This run uses the IHP SG13G2 PDK with a modified .lib file. The gates' delay, capacitance and power values were changed, so the results differ from those of the original IHP SG13G2. The other PDK files (.lef, .gds, wire RC) are unchanged.

==> config.mk <==
export PLATFORM = ihp-sg13g2
export DESIGN_NAME = engine_csr_index_chunk_configure_engine
export DESIGN_NICKNAME = d
export VERILOG_FILES = /design/src/rtl/engine_csr_index_chunk_configure_engine_pkg.sv /design/src/rtl/engine_csr_index_chunk_fifo.sv /design/src/rtl/engine_csr_index_chunk_configure_engine.sv
export SDC_FILE = /design/constraint.sdc
export NUM_CORES = 2
export LEC_CHECK = 0
export BUFFER_PORTS_ARGS = -buffer_cell sg13g2_buf_2
export CAP_MARGIN = 20
export CORE_UTILIZATION = 40
export DETAILED_ROUTE_END_ITERATION = 10
export LIB_FILES = /design/modified/sg13g2_stdcell_typ_1p20V_25C.lib
export PLACE_DENSITY = 0.62
export REMOVE_ABC_BUFFERS = 1
export SYNTH_ARGS = -nofsm -noshare
export SYNTH_HDL_FRONTEND = slang
export SYNTH_SLANG_ARGS = --single-unit
==> constraint.sdc <==
create_clock -name ap_clk -period 4.2 [get_ports ap_clk]
set_clock_uncertainty 0.2 [all_clocks]
set_input_delay 0 -clock ap_clk [delete_from_list [all_inputs] [get_ports ap_clk]]
set_output_delay 0 -clock ap_clk [all_outputs]
set_load 0.01 [all_outputs]
==> src/rtl/engine_csr_index_chunk_configure_engine_pkg.sv <==
// Shared types for the CSR index chunk configure engine: packet modes, FSM states, config bundle.
package engine_csr_index_chunk_configure_engine_pkg;

    localparam int PKG_INDEX_W = 32;
    localparam int PKG_META_W  = 64;

    typedef enum logic [1:0] {
        MODE_OFFSET_LEN = 2'd0,
        MODE_START_END  = 2'd1
    } csr_index_chunk_mode_e;

    typedef logic [1:0] csr_index_chunk_state_t;

    localparam csr_index_chunk_state_t S_IDLE = 2'd0;
    localparam csr_index_chunk_state_t S_CALC = 2'd1;
    localparam csr_index_chunk_state_t S_EMIT = 2'd2;

    typedef struct packed {
        logic [PKG_INDEX_W-1:0] index_start;
        logic [PKG_INDEX_W-1:0] index_end;
        logic [PKG_INDEX_W-1:0] array_size;
        logic [PKG_META_W-1:0]  meta;
        logic                   last;
    } csr_index_chunk_cfg_t;

    // A max_chunk of zero means "no splitting": the whole remainder goes out at once.
    function automatic logic [PKG_INDEX_W-1:0] chunk_of(input logic [PKG_INDEX_W-1:0] remaining,
                                                        input logic [PKG_INDEX_W-1:0] max_chunk);
        if ((max_chunk == '0) || (remaining < max_chunk)) begin
            return remaining;
        end
        return max_chunk;
    endfunction

endpackage

==> src/rtl/engine_csr_index_chunk_fifo.sv <==
// Synchronous first-word-fall-through FIFO; head_dat is valid whenever empty is low.
// Pushes when full and pops when empty are ignored; active-low synchronous reset empties it.
module engine_csr_index_chunk_fifo #(
    parameter int WIDTH = 8,
    parameter int DEPTH = 16
) (
    input  logic             clk,
    input  logic             rst_n,
    input  logic             push,
    input  logic [WIDTH-1:0] push_dat,
    input  logic             pop,
    output logic [WIDTH-1:0] head_dat,
    output logic             full,
    output logic             empty
);

    localparam int AW = $clog2(DEPTH);

    logic [WIDTH-1:0] mem_q [DEPTH];
    logic [AW-1:0]    wr_ptr_q, wr_ptr_d;
    logic [AW-1:0]    rd_ptr_q, rd_ptr_d;
    logic [AW:0]      count_q, count_d;
    logic             push_ok;
    logic             pop_ok;

    assign full     = (count_q == (AW+1)'(DEPTH));
    assign empty    = (count_q == '0);
    assign push_ok  = push & ~full;
    assign pop_ok   = pop & ~empty;
    assign head_dat = mem_q[rd_ptr_q];

    always_comb begin
        wr_ptr_d = wr_ptr_q + AW'(push_ok);
        rd_ptr_d = rd_ptr_q + AW'(pop_ok);
        count_d  = count_q + (AW+1)'(push_ok) - (AW+1)'(pop_ok);
    end

    always_ff @(posedge clk) begin
        if (!rst_n) begin
            wr_ptr_q <= '0;
            rd_ptr_q <= '0;
            count_q  <= '0;
        end else begin
            wr_ptr_q <= wr_ptr_d;
            rd_ptr_q <= rd_ptr_d;
            count_q  <= count_d;
        end
    end

    always_ff @(posedge clk) begin
        if (push_ok) begin
            mem_q[wr_ptr_q] <= push_dat;
        end
    end

endmodule

==> src/rtl/engine_csr_index_chunk_configure_engine.sv <==
// Filters setup packets by buffer ID and splits each range into <=MAX_CHUNK index configs (stats: ENGINE_CSR_INDEX_CHUNK_STATS_EN).
// Latency: first config valid 3 edges after the accepting edge; then one chunk per cycle.
// Backpressure: cfg_* held while cfg_ready low; in_ready drops when the input FIFO is full.
module engine_csr_index_chunk_configure_engine
    import engine_csr_index_chunk_configure_engine_pkg::*;
#(
    parameter int INDEX_W    = PKG_INDEX_W,
    parameter int META_W     = PKG_META_W,
    parameter int BUF_ID_W   = 4,
    parameter int SETUP_ID_A = 1,
    parameter int SETUP_ID_B = 2,
    parameter int FIFO_DEPTH = 16,
    parameter int MAX_CHUNK  = 256,
    parameter int STRIDE     = 1
) (
    input  logic                ap_clk,
    input  logic                ap_rst_n,
    input  logic                in_valid,
    output logic                in_ready,
    input  logic [BUF_ID_W-1:0] in_buffer,
    input  logic [1:0]          in_mode,
    input  logic [INDEX_W-1:0]  in_field0,
    input  logic [INDEX_W-1:0]  in_field1,
    input  logic [META_W-1:0]   in_meta,
    output logic                cfg_valid,
    input  logic                cfg_ready,
    output logic [INDEX_W-1:0]  cfg_index_start,
    output logic [INDEX_W-1:0]  cfg_index_end,
    output logic [INDEX_W-1:0]  cfg_array_size,
    output logic [INDEX_W-1:0]  cfg_stride,
    output logic [META_W-1:0]   cfg_meta,
    output logic                cfg_last,
    output logic [1:0]          err,
    output logic                fifo_setup_signal
`ifdef ENGINE_CSR_INDEX_CHUNK_STATS_EN
    ,
    output logic [31:0]         stat_cfg_count,
    output logic [31:0]         stat_drop_count
`endif
);

    localparam int ENTRY_W = 2 + 2*INDEX_W + META_W;

    logic                   setup_q, setup_d;
    csr_index_chunk_state_t state_q, state_d;
    logic [1:0]             mode_q, mode_d;
    logic [INDEX_W-1:0]     f0_q, f0_d;
    logic [INDEX_W-1:0]     f1_q, f1_d;
    logic [META_W-1:0]      meta_q, meta_d;
    logic [INDEX_W-1:0]     start_q, start_d;
    logic [INDEX_W-1:0]     remaining_q, remaining_d;
    csr_index_chunk_cfg_t   cfg_q, cfg_d;
    logic                   cfg_valid_q, cfg_valid_d;
    logic [1:0]             err_q, err_d;

    logic                   id_match;
    logic                   fifo_push;
    logic                   fifo_pop;
    logic                   fifo_full;
    logic                   fifo_empty;
    logic [ENTRY_W-1:0]     fifo_head;
    logic [1:0]             head_mode;
    logic [INDEX_W-1:0]     head_f0;
    logic [INDEX_W-1:0]     head_f1;
    logic [META_W-1:0]      head_meta;

    logic [INDEX_W-1:0]     calc_size;
    logic                   calc_drop;
    logic [INDEX_W-1:0]     emit_start;
    logic [INDEX_W-1:0]     emit_rem;
    logic [INDEX_W-1:0]     emit_chunk;

    assign id_match  = (in_buffer == BUF_ID_W'(SETUP_ID_A)) || (in_buffer == BUF_ID_W'(SETUP_ID_B));
    assign in_ready  = ~fifo_full & ~setup_q;
    assign fifo_push = in_valid & in_ready & id_match;
    assign {head_mode, head_f0, head_f1, head_meta} = fifo_head;

    engine_csr_index_chunk_fifo #(
        .WIDTH (ENTRY_W),
        .DEPTH (FIFO_DEPTH)
    ) u_fifo (
        .clk      (ap_clk),
        .rst_n    (ap_rst_n),
        .push     (fifo_push),
        .push_dat ({in_mode, in_field0, in_field1, in_meta}),
        .pop      (fifo_pop),
        .head_dat (fifo_head),
        .full     (fifo_full),
        .empty    (fifo_empty)
    );

    // On a handshake the next chunk is built from the post-advance start/remainder so
    // back-to-back chunks leave one per cycle.
    assign emit_start = cfg_valid_q ? (start_q + cfg_q.array_size) : start_q;
    assign emit_rem   = cfg_valid_q ? (remaining_q - cfg_q.array_size) : remaining_q;
    assign emit_chunk = chunk_of(emit_rem, INDEX_W'(MAX_CHUNK));

    always_comb begin
        setup_d     = 1'b0;
        state_d     = state_q;
        mode_d      = mode_q;
        f0_d        = f0_q;
        f1_d        = f1_q;
        meta_d      = meta_q;
        start_d     = start_q;
        remaining_d = remaining_q;
        cfg_d       = cfg_q;
        cfg_valid_d = cfg_valid_q;
        err_d       = err_q;
        fifo_pop    = 1'b0;
        calc_size   = '0;
        calc_drop   = 1'b0;

        case (state_q)
            S_IDLE: begin
                if (!fifo_empty) begin
                    fifo_pop = 1'b1;
                    mode_d   = head_mode;
                    f0_d     = head_f0;
                    f1_d     = head_f1;
                    meta_d   = head_meta;
                    state_d  = S_CALC;
                end
            end
            S_CALC: begin
                case (mode_q)
                    MODE_OFFSET_LEN: begin
                        // f0+f1 exceeds the index space exactly when f1 > (all-ones - f0)
                        if (f1_q > ~f0_q) begin
                            calc_size = ~f0_q;
                            err_d[0]  = 1'b1;
                        end else begin
                            calc_size = f1_q;
                        end
                    end
                    MODE_START_END: begin
                        calc_size = (f1_q > f0_q) ? (f1_q - f0_q) : '0;
                    end
                    default: begin
                        err_d[1]  = 1'b1;
                        calc_drop = 1'b1;
                    end
                endcase
                if (calc_size == '0) begin
                    calc_drop = 1'b1;
                end
                if (calc_drop) begin
                    state_d = S_IDLE;
                end else begin
                    start_d     = f0_q;
                    remaining_d = calc_size;
                    state_d     = S_EMIT;
                end
            end
            S_EMIT: begin
                if (cfg_valid_q && cfg_ready && cfg_q.last) begin
                    cfg_valid_d = 1'b0;
                    state_d     = S_IDLE;
                end else if (!cfg_valid_q || cfg_ready) begin
                    start_d           = emit_start;
                    remaining_d       = emit_rem;
                    cfg_d.index_start = emit_start;
                    cfg_d.index_end   = emit_start + emit_chunk;
                    cfg_d.array_size  = emit_chunk;
                    cfg_d.meta        = meta_q;
                    cfg_d.last        = (emit_rem == emit_chunk);
                    cfg_valid_d       = 1'b1;
                end
            end
            default: begin
                state_d = S_IDLE;
            end
        endcase
    end

    always_ff @(posedge ap_clk) begin
        if (!ap_rst_n) begin
            setup_q     <= 1'b1;
            state_q     <= S_IDLE;
            mode_q      <= '0;
            f0_q        <= '0;
            f1_q        <= '0;
            meta_q      <= '0;
            start_q     <= '0;
            remaining_q <= '0;
            cfg_q       <= '0;
            cfg_valid_q <= 1'b0;
            err_q       <= '0;
        end else begin
            setup_q     <= setup_d;
            state_q     <= state_d;
            mode_q      <= mode_d;
            f0_q        <= f0_d;
            f1_q        <= f1_d;
            meta_q      <= meta_d;
            start_q     <= start_d;
            remaining_q <= remaining_d;
            cfg_q       <= cfg_d;
            cfg_valid_q <= cfg_valid_d;
            err_q       <= err_d;
        end
    end

    assign cfg_valid         = cfg_valid_q;
    assign cfg_index_start   = cfg_q.index_start;
    assign cfg_index_end     = cfg_q.index_end;
    assign cfg_array_size    = cfg_q.array_size;
    assign cfg_stride        = INDEX_W'(STRIDE);
    assign cfg_meta          = cfg_q.meta;
    assign cfg_last          = cfg_q.last;
    assign err               = err_q;
    assign fifo_setup_signal = setup_q;

`ifdef ENGINE_CSR_INDEX_CHUNK_STATS_EN
    logic [31:0] stat_cfg_q, stat_cfg_d;
    logic [31:0] stat_drop_q, stat_drop_d;
    logic        filt_drop;

    // A filtered input and a CALC-stage drop can land in the same cycle.
    assign filt_drop = in_valid & in_ready & ~id_match;

    always_comb begin
        stat_cfg_d  = stat_cfg_q + 32'(cfg_valid_q & cfg_ready);
        stat_drop_d = stat_drop_q + 32'(filt_drop) + 32'(calc_drop);
    end

    always_ff @(posedge ap_clk) begin
        if (!ap_rst_n) begin
            stat_cfg_q  <= '0;
            stat_drop_q <= '0;
        end else begin
            stat_cfg_q  <= stat_cfg_d;
            stat_drop_q <= stat_drop_d;
        end
    end

    assign stat_cfg_count  = stat_cfg_q;
    assign stat_drop_count = stat_drop_q;
`endif

endmodule

==> ihp-sg13g2_excerpts/config.mk <==
# Excerpt of ihp-sg13g2/config.mk
# A value set with ?= is a default, which the design's own settings replace.
export DONT_USE_CELLS += \
sg13g2_lgcp_1 \
sg13g2_sighold \
sg13g2_slgcp_1 \
sg13g2_dfrbp_2
export CORE_MARGIN ?= 17.5
export PLACE_DENSITY ?= 0.65
export MIN_ROUTING_LAYER    ?= Metal2
export MAX_ROUTING_LAYER    ?= Metal5
==> ihp-sg13g2_excerpts/tech.lef <==
# Excerpt of ihp-sg13g2/lef/sg13g2_tech.lef
LAYER Metal2
  TYPE ROUTING ;
  DIRECTION VERTICAL ;
  PITCH 0.48 ;
  WIDTH 0.20 ;
END Metal2
LAYER Metal3
  TYPE ROUTING ;
  DIRECTION HORIZONTAL ;
  PITCH 0.42 ;
  WIDTH 0.20 ;
END Metal3
LAYER Metal4
  TYPE ROUTING ;
  DIRECTION VERTICAL ;
  PITCH 0.48 ;
  WIDTH 0.20 ;
END Metal4
LAYER Metal5
  TYPE ROUTING ;
  DIRECTION HORIZONTAL ;
  PITCH 0.42 ;
  WIDTH 0.20 ;
END Metal5
# Excerpt of ihp-sg13g2/lef/sg13g2_stdcell.lef
SITE CoreSite
  CLASS CORE ;
  SIZE 0.48 BY 3.78 ;
END CoreSite
==> ihp-sg13g2_excerpts/setRC.tcl <==
# Excerpt of ihp-sg13g2/setRC.tcl
# Resistance in kohm and capacitance in pF, per um of wire. Final timing uses extracted values instead.
set_layer_rc -layer Metal2 -resistance 2.53519E-03 -capacitance 1.69121E-04
set_layer_rc -layer Metal3 -resistance 1.54329E-03 -capacitance 1.82832E-04
set_layer_rc -layer Metal4 -resistance 6.31424E-04 -capacitance 1.66454E-04
set_layer_rc -layer Metal5 -resistance 6.84051E-04 -capacitance 8.57431E-05
set_wire_rc -signal -resistance 2.07259E-03 -capacitance 1.73072E-04
set_wire_rc -clock -resistance 2.48603E-03 -capacitance 1.44812E-04
==> ihp-sg13g2_excerpts/modified/cells.lib <==
/* modified .lib (not the original values) */
/* An excerpt, not the whole library; the values are the modified ones that the flow read. It holds,
   for a selection of cell families, the type with the most instances after synthesis. It also
   covers part of the worst setup path after synthesis. Delay tables are given for some arcs of that
   path, cut to the rows and columns near its slews and loads. Of an arc's conditions, only those
   that set its delay on the path are kept. The other tables are samples, cut to their first index
   points. Everything else is left out. */
/* /design/modified/sg13g2_stdcell_typ_1p20V_25C.lib (modified) */
library (sg13g2_stdcell_typ_1p20V_25C) {
  delay_model : table_lookup;
  capacitive_load_unit (1,pf);
  leakage_power_unit : "1pW";
  time_unit : "1ns";
  voltage_unit : "1V";
  nom_voltage : 1.2;
  power_lut_template (POWER_7x7ds1) {
    variable_1 : input_transition_time;
    variable_2 : total_output_net_capacitance;
  }
  lu_table_template (TIMING_DELAY_7x7ds1) {
    variable_1 : input_net_transition;
    variable_2 : total_output_net_capacitance;
  }
  power_lut_template (passive_POWER_7x1ds1) {
    variable_1 : input_transition_time;
  }
  cell (sg13g2_a21o_2) {
    area : 14.5152;
    pin (X) {
      direction : "output";
      function : "((A1*A2)+B1)";
      timing () {
        related_pin : "A2";
        timing_sense : positive_unate;
        timing_type : combinational;
        when : "!B1";
        cell_rise (TIMING_DELAY_7x7ds1) {
          index_1 ("0.0186, 0.0966");
          index_2 ("0.001, 0.0468");
          values ( \
            "0.0648538, 0.12054", \
            "0.0893923, 0.145509" \
          );
        }
      }
    }
    pin (A1) {
      direction : "input";
      capacitance : 0.00330455;
    }
    pin (A2) {
      direction : "input";
      capacitance : 0.00329731;
    }
    pin (B1) {
      direction : "input";
      capacitance : 0.00313332;
    }
  }
  cell (sg13g2_a21oi_1) {
    area : 9.072;
    cell_leakage_power : 121.346;
    pin (Y) {
      direction : "output";
      function : "!((A1*A2)+B1)";
    }
    pin (A1) {
      direction : "input";
      capacitance : 0.00343587;
    }
    pin (A2) {
      direction : "input";
      capacitance : 0.00347642;
    }
    pin (B1) {
      direction : "input";
      capacitance : 0.00328125;
    }
  }
  cell (sg13g2_and2_1) {
    area : 9.072;
    cell_leakage_power : 246.322;
    pin (X) {
      direction : "output";
      function : "(A*B)";
    }
    pin (A) {
      direction : "input";
      capacitance : 0.0029748;
    }
    pin (B) {
      direction : "input";
      capacitance : 0.00296726;
    }
  }
  cell (sg13g2_and3_2) {
    area : 12.7008;
    pin (X) {
      direction : "output";
      function : "(A*B*C)";
      timing () {
        related_pin : "C";
        timing_sense : positive_unate;
        timing_type : combinational;
        cell_rise (TIMING_DELAY_7x7ds1) {
          index_1 ("0.0186, 0.0966, 0.174");
          index_2 ("0.001, 0.0468, 0.078");
          values ( \
            "0.11126, 0.19039, 0.230604", \
            "0.137979, 0.217356, 0.257894", \
            "0.158345, 0.238828, 0.279438" \
          );
        }
      }
    }
    pin (A) {
      direction : "input";
      capacitance : 0.00298872;
    }
    pin (B) {
      direction : "input";
      capacitance : 0.00295303;
    }
    pin (C) {
      direction : "input";
      capacitance : 0.00295757;
    }
  }
  cell (sg13g2_buf_1) {
    area : 7.2576;
    cell_leakage_power : 189.745;
    pin (X) {
      direction : "output";
      function : "A";
      internal_power () {
        related_pin : "A";
        rise_power (POWER_7x7ds1) {
          index_1 ("0.0186, 0.0966, 0.174");
          index_2 ("0.001, 0.0234");
          values ( \
            "0.00468582, 0.00502202", \
            "0.0044633, 0.00473887", \
            "0.00449445, 0.00469661" \
          );
        }
      }
    }
    pin (A) {
      direction : "input";
      capacitance : 0.00255763;
    }
  }
  cell (sg13g2_buf_16) {
    area : 45.36;
    pin (X) {
      direction : "output";
      function : "A";
      timing () {
        related_pin : "A";
        timing_sense : positive_unate;
        timing_type : combinational;
        cell_rise (TIMING_DELAY_7x7ds1) {
          index_1 ("0.0186, 0.0966, 0.174");
          index_2 ("0.001, 0.3744");
          values ( \
            "0.0458951, 0.106552", \
            "0.0767602, 0.138396", \
            "0.0967813, 0.160071" \
          );
        }
      }
    }
    pin (A) {
      direction : "input";
      capacitance : 0.0192664;
    }
  }
  cell (sg13g2_dfrbpq_1) {
    area : 48.9888;
    cell_leakage_power : 530.937;
    pin (Q) {
      direction : "output";
      function : "IQ";
      timing () {
        related_pin : "CLK";
        timing_sense : non_unate;
        timing_type : rising_edge;
        cell_rise (TIMING_DELAY_7x7ds1) {
          index_1 ("0.0186, 0.0966, 0.174");
          index_2 ("0.001, 0.0234, 0.039, 0.0648");
          values ( \
            "0.164128, 0.232634, 0.278116, 0.353579", \
            "0.203577, 0.272687, 0.318291, 0.393378", \
            "0.23053, 0.299513, 0.345105, 0.420181" \
          );
        }
      }
    }
    pin (CLK) {
      direction : "input";
      capacitance : 0.00384986;
      internal_power () {
        rise_power (passive_POWER_7x1ds1) {
          index_1 ("0.0186, 0.0966, 0.174");
          values ( \
            "0.0121515, 0.0117266, 0.0117556" \
          );
        }
      }
    }
    pin (D) {
      direction : "input";
      capacitance : 0.00197327;
    }
    pin (RESET_B) {
      direction : "input";
      capacitance : 0.00707046;
    }
    ff (IQ,IQN) {
      clear : "RESET_B'";
      clocked_on : "CLK";
      next_state : "D";
    }
  }
  cell (sg13g2_inv_1) {
    area : 5.4432;
    cell_leakage_power : 99.5451;
    pin (Y) {
      direction : "output";
      function : "!(A)";
      timing () {
        related_pin : "A";
        timing_sense : negative_unate;
        timing_type : combinational;
        cell_rise (TIMING_DELAY_7x7ds1) {
          index_1 ("0.0186, 0.0966");
          index_2 ("0.001, 0.0234");
          values ( \
            "0.020976, 0.0865948", \
            "0.0406301, 0.129927" \
          );
        }
      }
    }
    pin (A) {
      direction : "input";
      capacitance : 0.00312552;
    }
  }
  cell (sg13g2_mux2_1) {
    area : 18.144;
    cell_leakage_power : 206.925;
    pin (X) {
      direction : "output";
      function : "(!S*A0)+(S*A1)";
      timing () {
        related_pin : "S";
        timing_sense : negative_unate;
        timing_type : combinational;
        when : "(A0 * !A1)";
        cell_fall (TIMING_DELAY_7x7ds1) {
          index_1 ("0.0186, 0.0966, 0.174");
          index_2 ("0.001, 0.0234");
          values ( \
            "0.11643, 0.171935", \
            "0.144473, 0.199917", \
            "0.162343, 0.217689" \
          );
        }
      }
      internal_power () {
        related_pin : "S";
        rise_power (POWER_7x7ds1) {
          index_1 ("0.0186, 0.0966, 0.174");
          index_2 ("0.001, 0.0234, 0.039");
          values ( \
            "0.00962138, 0.0100248, 0.010054", \
            "0.00952456, 0.00990753, 0.00996944", \
            "0.00949148, 0.00979941, 0.00986471" \
          );
        }
      }
    }
    pin (A0) {
      direction : "input";
      capacitance : 0.00283616;
    }
    pin (A1) {
      direction : "input";
      capacitance : 0.0029423;
    }
    pin (S) {
      direction : "input";
      capacitance : 0.00515132;
    }
  }
  cell (sg13g2_nand2_1) {
    area : 7.2576;
    cell_leakage_power : 86.9328;
    pin (Y) {
      direction : "output";
      function : "!(A*B)";
    }
    pin (A) {
      direction : "input";
      capacitance : 0.00346312;
    }
    pin (B) {
      direction : "input";
      capacitance : 0.00357374;
    }
  }
  cell (sg13g2_nand3_1) {
    area : 9.072;
    pin (Y) {
      direction : "output";
      function : "!(A*B*C)";
      timing () {
        related_pin : "C";
        timing_sense : negative_unate;
        timing_type : combinational;
        cell_fall (TIMING_DELAY_7x7ds1) {
          index_1 ("0.0186, 0.0966");
          index_2 ("0.001, 0.0234, 0.039");
          values ( \
            "0.0474354, 0.159786, 0.236918", \
            "0.0688011, 0.185723, 0.263269" \
          );
        }
      }
    }
    pin (A) {
      direction : "input";
      capacitance : 0.00345572;
    }
    pin (B) {
      direction : "input";
      capacitance : 0.00361139;
    }
    pin (C) {
      direction : "input";
      capacitance : 0.003575;
    }
  }
  cell (sg13g2_nor2_1) {
    area : 7.2576;
    cell_leakage_power : 106.142;
    pin (Y) {
      direction : "output";
      function : "!(A+B)";
    }
    pin (A) {
      direction : "input";
      capacitance : 0.00349678;
    }
    pin (B) {
      direction : "input";
      capacitance : 0.00335692;
    }
  }
  cell (sg13g2_nor2b_1) {
    area : 9.072;
    pin (Y) {
      direction : "output";
      function : "!(A+!B_N)";
      timing () {
        related_pin : "A";
        timing_sense : negative_unate;
        timing_type : combinational;
        cell_rise (TIMING_DELAY_7x7ds1) {
          index_1 ("0.0966, 0.174");
          index_2 ("0.001, 0.0234");
          values ( \
            "0.0483509, 0.168789", \
            "0.0586115, 0.196546" \
          );
        }
      }
    }
    pin (A) {
      direction : "input";
      capacitance : 0.003362;
    }
    pin (B_N) {
      direction : "input";
      capacitance : 0.00260582;
    }
  }
  cell (sg13g2_o21ai_1) {
    area : 9.072;
    cell_leakage_power : 130.439;
    pin (Y) {
      direction : "output";
      function : "!((A1+A2)*B1)";
      timing () {
        related_pin : "A2";
        timing_sense : negative_unate;
        timing_type : combinational;
        cell_fall (TIMING_DELAY_7x7ds1) {
          index_1 ("0.0966, 0.174");
          index_2 ("0.001, 0.0234");
          values ( \
            "0.0619399, 0.167054", \
            "0.0745186, 0.195675" \
          );
        }
      }
    }
    pin (A1) {
      direction : "input";
      capacitance : 0.00310183;
    }
    pin (A2) {
      direction : "input";
      capacitance : 0.00307335;
    }
    pin (B1) {
      direction : "input";
      capacitance : 0.00295286;
    }
  }
  cell (sg13g2_or3_1) {
    area : 12.7008;
    cell_leakage_power : 167.035;
    pin (X) {
      direction : "output";
      function : "(A+B+C)";
      timing () {
        related_pin : "A";
        timing_sense : positive_unate;
        timing_type : combinational;
        cell_rise (TIMING_DELAY_7x7ds1) {
          index_1 ("0.0186, 0.0966");
          index_2 ("0.001, 0.0234, 0.039");
          values ( \
            "0.040025, 0.0819621, 0.109062", \
            "0.065374, 0.107556, 0.134631" \
          );
        }
      }
    }
    pin (A) {
      direction : "input";
      capacitance : 0.00262017;
    }
    pin (B) {
      direction : "input";
      capacitance : 0.00255291;
    }
    pin (C) {
      direction : "input";
      capacitance : 0.00242711;
    }
  }
  cell (sg13g2_tiehi) {
    area : 7.2576;
    cell_leakage_power : 76.0666;
    pin (L_HI) {
      direction : "output";
      function : "1";
    }
  }
  cell (sg13g2_xnor2_1) {
    area : 14.5152;
    cell_leakage_power : 257.092;
    pin (Y) {
      direction : "output";
      function : "!(A^B)";
      timing () {
        related_pin : "B";
        timing_sense : non_unate;
        timing_type : combinational;
        cell_fall (TIMING_DELAY_7x7ds1) {
          index_1 ("0.0186, 0.0966, 0.174");
          index_2 ("0.001, 0.0234");
          values ( \
            "0.0483944, 0.158975", \
            "0.0783355, 0.201338", \
            "0.0966546, 0.237431" \
          );
        }
      }
    }
    pin (A) {
      direction : "input";
      capacitance : 0.00545314;
    }
    pin (B) {
      direction : "input";
      capacitance : 0.00493566;
    }
  }
}
The following results are with the modified .lib, not the original.
**Word level (Yosys, flattened, before mapping)**

Memory sizes are Yosys's and may differ from the RTL's. A register that Yosys moved wholly into a read port is not among the register bits.
Index checks and enable logic that the tools add are counted.

- Register bits: 244
- Output and inout port bits: 198
- RAM bits: 2080
- Word-level logic and storage cells: 101
- Input bits: 138
- Memories: 1

Memory list:

| name | depth | bits a word | read ports | clocked after Yosys merged registers in | wr ports | RTL line | RTL |
|---|---|---|---|---|---|---|---|
| u_fifo.mem_q | 16 | 130 | 1 | 1 | 1 | engine_csr_index_chunk_fifo.sv:19 | `logic [WIDTH-1:0] mem_q [DEPTH];` |

- Equal/unequal tests: 12
- Muxes and demuxes: 31
- Magnitude comparators: 3
- Reductions and logical operators: 20
- Add/sub/neg operators: 8
- Bitwise logic cells: 11

Operators by type and width:

| operator | number |
|---|---|
| $mux W32 | 13 |
| $pmux W32 S2 | 3 |
| $add A32 B32 Y32 | 2 |
| $gt A32 B32 Y1 | 2 |
| $sub A32 B32 Y32 | 2 |
| $eq A32 B32 Y1 | 1 |
| $logic_not A32 Y1 | 1 |
| $lt A32 B9 Y1 const B | 1 |
| $not A32 Y32 | 1 |
| $mux W1 | 11 |
| $ne A2 B2 Y1 const B | 5 |
| $add A4 B1 Y4 | 2 |
| $reduce_and A2 Y1 | 4 |
| $mux W2 | 3 |
| $pmux W2 S3 | 1 |
| $reduce_and A3 Y1 | 2 |
| $add A5 B1 Y5 | 1 |
| $and A1 B1 Y1 | 5 |
| $eq A5 B5 Y1 const B | 1 |
| $logic_not A5 Y1 | 1 |
| $not A1 Y1 | 5 |
| $sub A5 B1 Y5 | 1 |
| $eq A2 B1 Y1 const B | 2 |
| $eq A4 B1 Y1 const B | 1 |
| other kinds (9) | 14 |

**Logic depth before layout (Yosys ltp)**

- Depth in word-level cells: 10
- Depth in mapped cells: 22
- Mapped depth without buffers: 14

**Modules after synthesis**

A second synthesis with hierarchy kept.

- Cells, all modules: 9302
- Area total of the unflattened synthesis: 218537.0 µm²

By module, submodules not included:

| module | seq. area each (µm²) | cells an instance | area each (µm²) | times used |
|---|---|---|---|---|
| engine_csr_index_chunk_fifo | 102533.6 | 6274 | 177128.3 | 1 |
| engine_csr_index_chunk_configure_engine | 16558.2 | 3028 | 41408.6 | 1 |

**Worst setup path after synthesis**

Ideal clock, no wire load.

- Kind: register -> register
- Start point: register cfg_q (netlist bit cfg_array_size[1])
- End point: register cfg_q (netlist bit cfg_index_end[30])
- Buffers on the path: 8
- Setup time: 123 ps
- Cell stages (with the launch flop): 23
- Period minus slack after synthesis: 2479 ps
- Path slack: 1721 ps
- Arrival time: 2156 ps
- Required time: 3877 ps
- Cells stage by stage: dfrbpq_1 > buf_16 > a22oi_1 > buf_4 > o21ai_1 > buf_2 > a21o_2 > buf_8 > nand3_1 > buf_4 > a221oi_1 > o21ai_1 > buf_4 > nor4_2 > and2_1 > buf_2 > xnor2_1 > nor2b_1 > and3_2 > buf_8 > and3_2 > mux2_1 > nand2_1

- Cells in the longest elaborated chain, start to end: 6
- Elaborated cells on any way between the ends: 9
- Classes of those cells: 3 x add/sub; 1 x order compare; 5 x mux

Ends and longest elaborated chain:

| item | RTL line | RTL |
|---|---|---|
| start, declared | engine_csr_index_chunk_configure_engine.sv:52 | `csr_index_chunk_cfg_t cfg_q, cfg_d;` |
| start signal, assigned | engine_csr_index_chunk_configure_engine.sv:198 | `cfg_q <= cfg_d;` |
| $sub A32 B32 Y32 | engine_csr_index_chunk_configure_engine.sv:95 | `assign emit_rem = cfg_valid_q ? (remaining_q - cfg_q.array_size) : remaining_q;` |
| $mux W32 | engine_csr_index_chunk_configure_engine.sv:95 |  |
| $lt A32 B9 Y1 | engine_csr_index_chunk_configure_engine_pkg.sv:29 | `if ((max_chunk == '0) \|\| (remaining < max_chunk)) begin` |
| $mux W1 | engine_csr_index_chunk_configure_engine_pkg.sv:29 |  |
| $mux W32 | engine_csr_index_chunk_configure_engine_pkg.sv:32 | `return max_chunk;` |
| $add A32 B32 Y32 * | engine_csr_index_chunk_configure_engine.sv:163 | `cfg_d.index_end = emit_start + emit_chunk;` |

Every way passes the cells marked *; elsewhere a longest branch is shown, timed or not. The select of a mux whose other input is x is not followed.
A chain may end at the register's enable or synchronous reset.

**Worst setup path after layout**

- Start point: register f0_q[16]
- End point: register remaining_q[16]

- Cells in the longest elaborated chain, start to end: 10
- Elaborated cells on any way between the ends: 15
- Classes of those cells: 1 x add/sub; 2 x order compare; 1 x eq/ne; 8 x mux; 1 x bitwise; 2 x reduce/logical

Ends and longest elaborated chain:

| item | RTL line | RTL |
|---|---|---|
| start, declared | engine_csr_index_chunk_configure_engine.sv:47 | `logic [INDEX_W-1:0] f0_q, f0_d;` |
| start signal, assigned | engine_csr_index_chunk_configure_engine.sv:181 | `f0_q <= '0;` |
| start signal, assigned | engine_csr_index_chunk_configure_engine.sv:193 | `f0_q <= f0_d;` |
| $not A32 Y32 | engine_csr_index_chunk_configure_engine.sv:129, engine_csr_index_chunk_configure_engine.sv:130 |  |
| $gt A32 B32 Y1 | engine_csr_index_chunk_configure_engine.sv:129 | `if (f1_q > ~f0_q) begin` |
| $mux W32 | engine_csr_index_chunk_configure_engine.sv:129 |  |
| $pmux W32 S2 * | engine_csr_index_chunk_configure_engine.sv:126 | `case (mode_q)` |
| $mux W32 * | engine_csr_index_chunk_configure_engine.sv:114 | `case (state_q)` |
| $logic_not A32 Y1 | engine_csr_index_chunk_configure_engine.sv:144 | `if (calc_size == '0) begin` |
| $mux W1 | engine_csr_index_chunk_configure_engine.sv:144 |  |
| $mux W1 | engine_csr_index_chunk_configure_engine.sv:114 |  |
| $ne A2 B2 Y1 (no line) | - |  |
| $reduce_and A4 Y1 (no line) | - |  |
| end signal, assigned | engine_csr_index_chunk_configure_engine.sv:197 | `remaining_q <= remaining_d;` |
| end, declared | engine_csr_index_chunk_configure_engine.sv:51 | `logic [INDEX_W-1:0] remaining_q, remaining_d;` |

Marks and branches as above.

**Cells and area after synthesis, for the excerpt's cell types**

Instances and area:

| cell type | number | total area (µm²) |
|---|---|---|
| dfrbpq_1 | 2431 | 119091.8 |
| mux2_1 | 2106 | 38211.3 |
| buf_1 | 959 | 6960.0 |
| nand2_1 | 590 | 4282.0 |
| a21oi_1 | 362 | 3284.1 |
| nor2_1 | 245 | 1778.1 |
| o21ai_1 | 220 | 1995.8 |
| xnor2_1 | 107 | 1553.1 |
| nand3_1 | 80 | 725.8 |
| inv_1 | 73 | 397.4 |
| and2_1 | 72 | 653.2 |
| nor2b_1 | 54 | 489.9 |
| or3_1 | 24 | 304.8 |
| buf_16 | 3 | 136.1 |
| and3_2 | 2 | 25.4 |
| a21o_2 | 1 | 14.5 |
| tiehi | 1 | 7.3 |
| other types (24) | 1296 | 32378.0 |
| all cells | 8626 | 212288.4 |

**Slew, load and delay along the worst setup path after synthesis**

Ideal clock, no wire load.

- Kind: register -> register
- Clock arrival at the launching flip-flop: 0.0000 ns

Arcs:

| cell type | pins | edge in and out | input slew (ns) | fanout | load (pF) | arc delay (ns) |
|---|---|---|---|---|---|---|
| dfrbpq_1 | CLK -> Q | rise -> rise | 0.0000 | 2 | 0.0296 | 0.2411 |
| buf_16 | A -> X | rise -> rise | 0.1343 | 9 | 0.0294 | 0.0912 |
| a22oi_1 | B1 -> Y | rise -> fall | 0.0220 | 1 | 0.0040 | 0.0382 |
| buf_4 | A -> X | fall -> fall | 0.0360 | 4 | 0.0113 | 0.0639 |
| o21ai_1 | A2 -> Y | fall -> rise | 0.0201 | 1 | 0.0030 | 0.0725 |
| buf_2 | A -> X | rise -> rise | 0.0665 | 3 | 0.0106 | 0.0770 |
| a21o_2 | A2 -> X | rise -> rise | 0.0290 | 1 | 0.0098 | 0.0789 |
| buf_8 | A -> X | rise -> rise | 0.0299 | 3 | 0.0124 | 0.0540 |
| nand3_1 | C -> Y | rise -> fall | 0.0167 | 1 | 0.0040 | 0.0620 |
| buf_4 | A -> X | fall -> fall | 0.0492 | 8 | 0.0264 | 0.0778 |
| a221oi_1 | B1 -> Y | fall -> rise | 0.0293 | 3 | 0.0133 | 0.1508 |
| o21ai_1 | A2 -> Y | rise -> fall | 0.1676 | 1 | 0.0040 | 0.0896 |
| buf_4 | A -> X | fall -> fall | 0.0520 | 6 | 0.0293 | 0.0806 |
| nor4_2 | A -> Y | fall -> rise | 0.0311 | 4 | 0.0136 | 0.1586 |
| and2_1 | B -> X | rise -> rise | 0.1539 | 1 | 0.0030 | 0.1101 |
| buf_2 | A -> X | rise -> rise | 0.0265 | 3 | 0.0120 | 0.0629 |
| xnor2_1 | B -> Y | rise -> fall | 0.0300 | 3 | 0.0116 | 0.1060 |
| nor2b_1 | A -> Y | fall -> rise | 0.1038 | 1 | 0.0030 | 0.0602 |
| and3_2 | B -> X | rise -> rise | 0.0500 | 1 | 0.0098 | 0.1347 |
| buf_8 | A -> X | rise -> rise | 0.0421 | 8 | 0.0355 | 0.0663 |
| and3_2 | C -> X | rise -> rise | 0.0262 | 2 | 0.0079 | 0.1258 |
| mux2_1 | S -> X | rise -> fall | 0.0388 | 1 | 0.0034 | 0.1297 |
| nand2_1 | A -> Y | fall -> rise | 0.0310 | 1 | 0.0020 | 0.0240 |

- Arrival time: 2.1558 ns
- Required time: 3.8773 ns
- Path slack: 1.7215 ns

The following results are with the modified .lib, not the original.
==> results by group <==
Finish
  – Commonest non-fill, non-tap cell in the layout: tiehi
  – Most frequent cells in the layout: tiehi, dfrbpq_1, mux2_1
  – Final nets: 12200
  – Area Overhead vs Synth: 20.1%
  – Largest Register: u_fifo.mem_q
  – N_diodes: 0
  – Ratio of cells with drive above 1 in the final layout: 0.0668
  – Fin area: 255000 um2
  – Fillers: 28500
  – Max reg flops: ~2100

STA
  – Slew margin rel.: 0.719
  – Final hold vios: 0
  – Min Hold Slack: 0.0757 ns
  – Pins over their slew limit: 0
  – Setup TNS: 0 ns
  – # setup viols final: 0
  – Crit path time final: 3.58 ns
  – Final WS setup: 0.616 ns
  – Fmax: 0.279 GHz
  – RSZ-0062 raised after global routing: no
  – Period utilization: 0.853
  – Pins over their fanout limit: 0
  – Slew @ Worst Pin: 0.704 ns

Clocking
  – CTS tree: built
  – CTS H-tree lvls: 6
  – CTS sink count: 2431
  – Reg clk slew, reported paths: 0.02 ns
  – CTS max path bufs: 4
  – Num CTS Buffers: ~380
  – Clk root buf: buf_16
  – Clock Latency Late Sink: 0.38 ns

Routing
  – Metal3 WL: a little over 200000 um
  – Final wirelength: 464000 um
  – Post-route DRC: 0
  – Routed WL per cell: ~38 um
  – Top Metal Used: Metal5
  – Vias per cell: a little over 6
  – Iter 0 DRT Violations: 3807
  – Metal4 wire length: 9100 um
  – DRT Pass-1 Iters: 5
  – Vias: between 70000 and 80000
  – Metal2 wire length: 247000 um
  – Routed Antenna Nets: 0

Power and ir drop
  – Sw power: 0.0166 W
  – Net Sw Frac: 0.235
  – Static Leak: around 24000 nW
  – Maximum VDD drop: 0.0105 V
  – Comb power frac: 0.195
  – Clock share of power: 0.278
  – Cell-internal power: between 0.05 and 0.06 W
  – Part of the power in registers: 0.527
  – Power Density: 277 nW/um2

Worst setup path
  – CP required: ~4.2 ns
  – R2r setup slk: 0.62 ns
  – CP Cell Sequence: xnor2_1 > nand3_1 > o21ai_1 > nand3b_1 > o21ai_1 > a21oi_2 > o21ai_1 > xor2_1 > a221oi_1 > nor4_1 > a21oi_1 > a221oi_1 > buf_1 > buf_1 > buf_1 > buf_1 > nor2_1 > o21ai_1
  – CP peak stage delay: roughly 0.37 ns
  – CP Capture Type: flop
  – Worst reg-to-reg path cell count: 18
  – Crit path DAT: 3.62 ns
  – Nature of the critical path startpoint: flop
  – Max FO, Critical Path: 8
  – Worst path slowest cell: dfrbpq_1
  – Crit Path Category: reg2reg

Yosys
  – Mapped Cells: 8626
  – Flops & latches, synth: 2431
  – Cell variety after synth: 41
  – Most common flop cell mapped by yosys: dfrbpq_1
  – Mean Syn Cell Area: around 25 um2
  – Yosys warning total: 1
  – Synth Cell Area: 212000 um2
  – Seq/Total Area, Yosys: 0.561

Global route
  – Gr ovfl total: 0
  – Pin count of the biggest net entering global routing: 9
  – Initial antenna violation count: 17
  – GRT Total Usage: 0.0988
  – Vias in the first global route: 80500
  – First-pass GRT wire length: 673000 um

Die
  – Row count: 192
  – Die ar.: 583000 um2
  – Die Span Y: approximately 760 um
  – Area of the core: 528000 um2
  – Tapcell count: 0
  – Initial core utilization: 0.402
  – Die X: 764 um
  – I/O pin count: 336

Min path
  – Hold path depth: 2
  – HP Class: reg2reg

Place
  – PortBufs: 280
  – Post-detail-place hpwl: 353000 um
  – Placed Area: 233000 um2
  – Setup WS pre-CTS: 0.717 ns
  – GPL Wtd Cong: between 0.5 and 0.6

Job
  – Max_cap viols: 0

Run status
  – Status: finished clean
[power groups by stage]
stage | Combinational [W] | Sequential, W | Clock [W]
floorplan | 0.0146 | 0.0377 | 0
global placement | 0.0135 | 0.0374 | 0
detailed placement | 0.0135 | 0.0375 | 0
CTS | 0.0137 | 0.0372 | 0.0197
global route | 0.0148 | 0.0373 | 0.0205
finish | 0.0137 | 0.0372 | 0.0196
[routing by layer]
layer,vias up,GRT usage
Metal5,-,0.0000974
Metal4,34,0.00112
Metal3,1212,0.162
Metal2,35400,0.239
Metal1,38000,-
[logic make-up (layout without fill, tap and decap cells)]
group,count (synthesis),in the layout,share of synthesized area
AOI/OAI and AO/OA,719,719,0.0332
xor gates and xnor gates,156,156,0.0107
buffers and inverters,1181,2174,0.0444
DFF,2431,2431,0.561
muxes,2753,2753,0.296
other,2,2486,0.0000684
and+or+nand+nor,1384,1384,0.0546
[cell usage after synthesis (3+ instances only)]
master    number  share of area
dfrbpq_1    2431           0.56
mux2_1      2106           0.18
buf_1        959          0.033
mux4_1       647           0.12
nand2_1      590          0.020
a21oi_1      362          0.015
nor2_1       245         0.0084
o21ai_1      220         0.0094
xnor2_1      107         0.0073
nand3_1       80         0.0034
nand2b_1      78         0.0033
buf_2         75         0.0032
inv_1         73         0.0019
nor3_1        73         0.0031
and2_1        72         0.0031
a221oi_1      57         0.0039
nor2b_1       54         0.0023
xor2_1        49         0.0034
a22oi_1       48         0.0025
buf_4         46         0.0031
nand4_1       41         0.0021
nor4_1        39         0.0020
a21o_1        28         0.0017
buf_8         25         0.0028
or3_1         24         0.0014
or2_1         22        0.00094
nand3b_1      21         0.0013
and3_1        14        0.00084
or4_1         11        0.00075
and4_1         8        0.00055
nor3_2         5        0.00038
a21oi_2        3        0.00021
buf_16         3        0.00064
[final cells by class]
cell class | instances | area (um2) | share of cell area
Multi-Input combinational cell | 5012 | 83800 | 0.329
Inverter | 73 | 397 | 0.00156
Sequential cell | 2431 | 119000 | 0.467
Clock buffer | 394 | 17800 | 0.0700
Tie cell | 2486 | 18000 | 0.0708
Timing Repair Buffer | 1707 | 15800 | 0.0618
[worst max-delay path, delay by kind of cell, from the launching register on]
| family | cells | cell delay (ns) |
|---|---|---|
| AOI/OAI and AO/OA | 8 | 1.28 |
| buffers and inverters | 4 | 0.58 |
| xor gates and xnor gates | 2 | 0.52 |
| and+or+nand+nor | 4 | 0.49 |
| DFF | 1 | 0.37 |
[final timing paths]
kind | startpoint | end
worst max register to register | f0_q[16] | remaining_q[16]
worst min-delay path | err[1] | err[1]
worst max-delay path | f0_q[16] | remaining_q[16]
worst min register to register | err[1] | err[1]
[per-stage QoR]
step	instances	total power, W	utilization
6_report	12100	0.0706	0.482
5_1_grt	12100	0.0727	0.482
4_1_cts	12100	0.0706	0.482
3_5_place_dp	11400	0.0510	0.440
3_3_place_gp	11400	0.0510	0.440
2_1_floorplan	10000	0.0523	-
[repair_timing]
item                                   in CTS  in global routing
gates resized for setup                     0                  0
endpoints found under the hold margin    2182                  0
hold buffers                              271                  0
setup buffers                               0                  0
(Power assumes the default switching activity.)
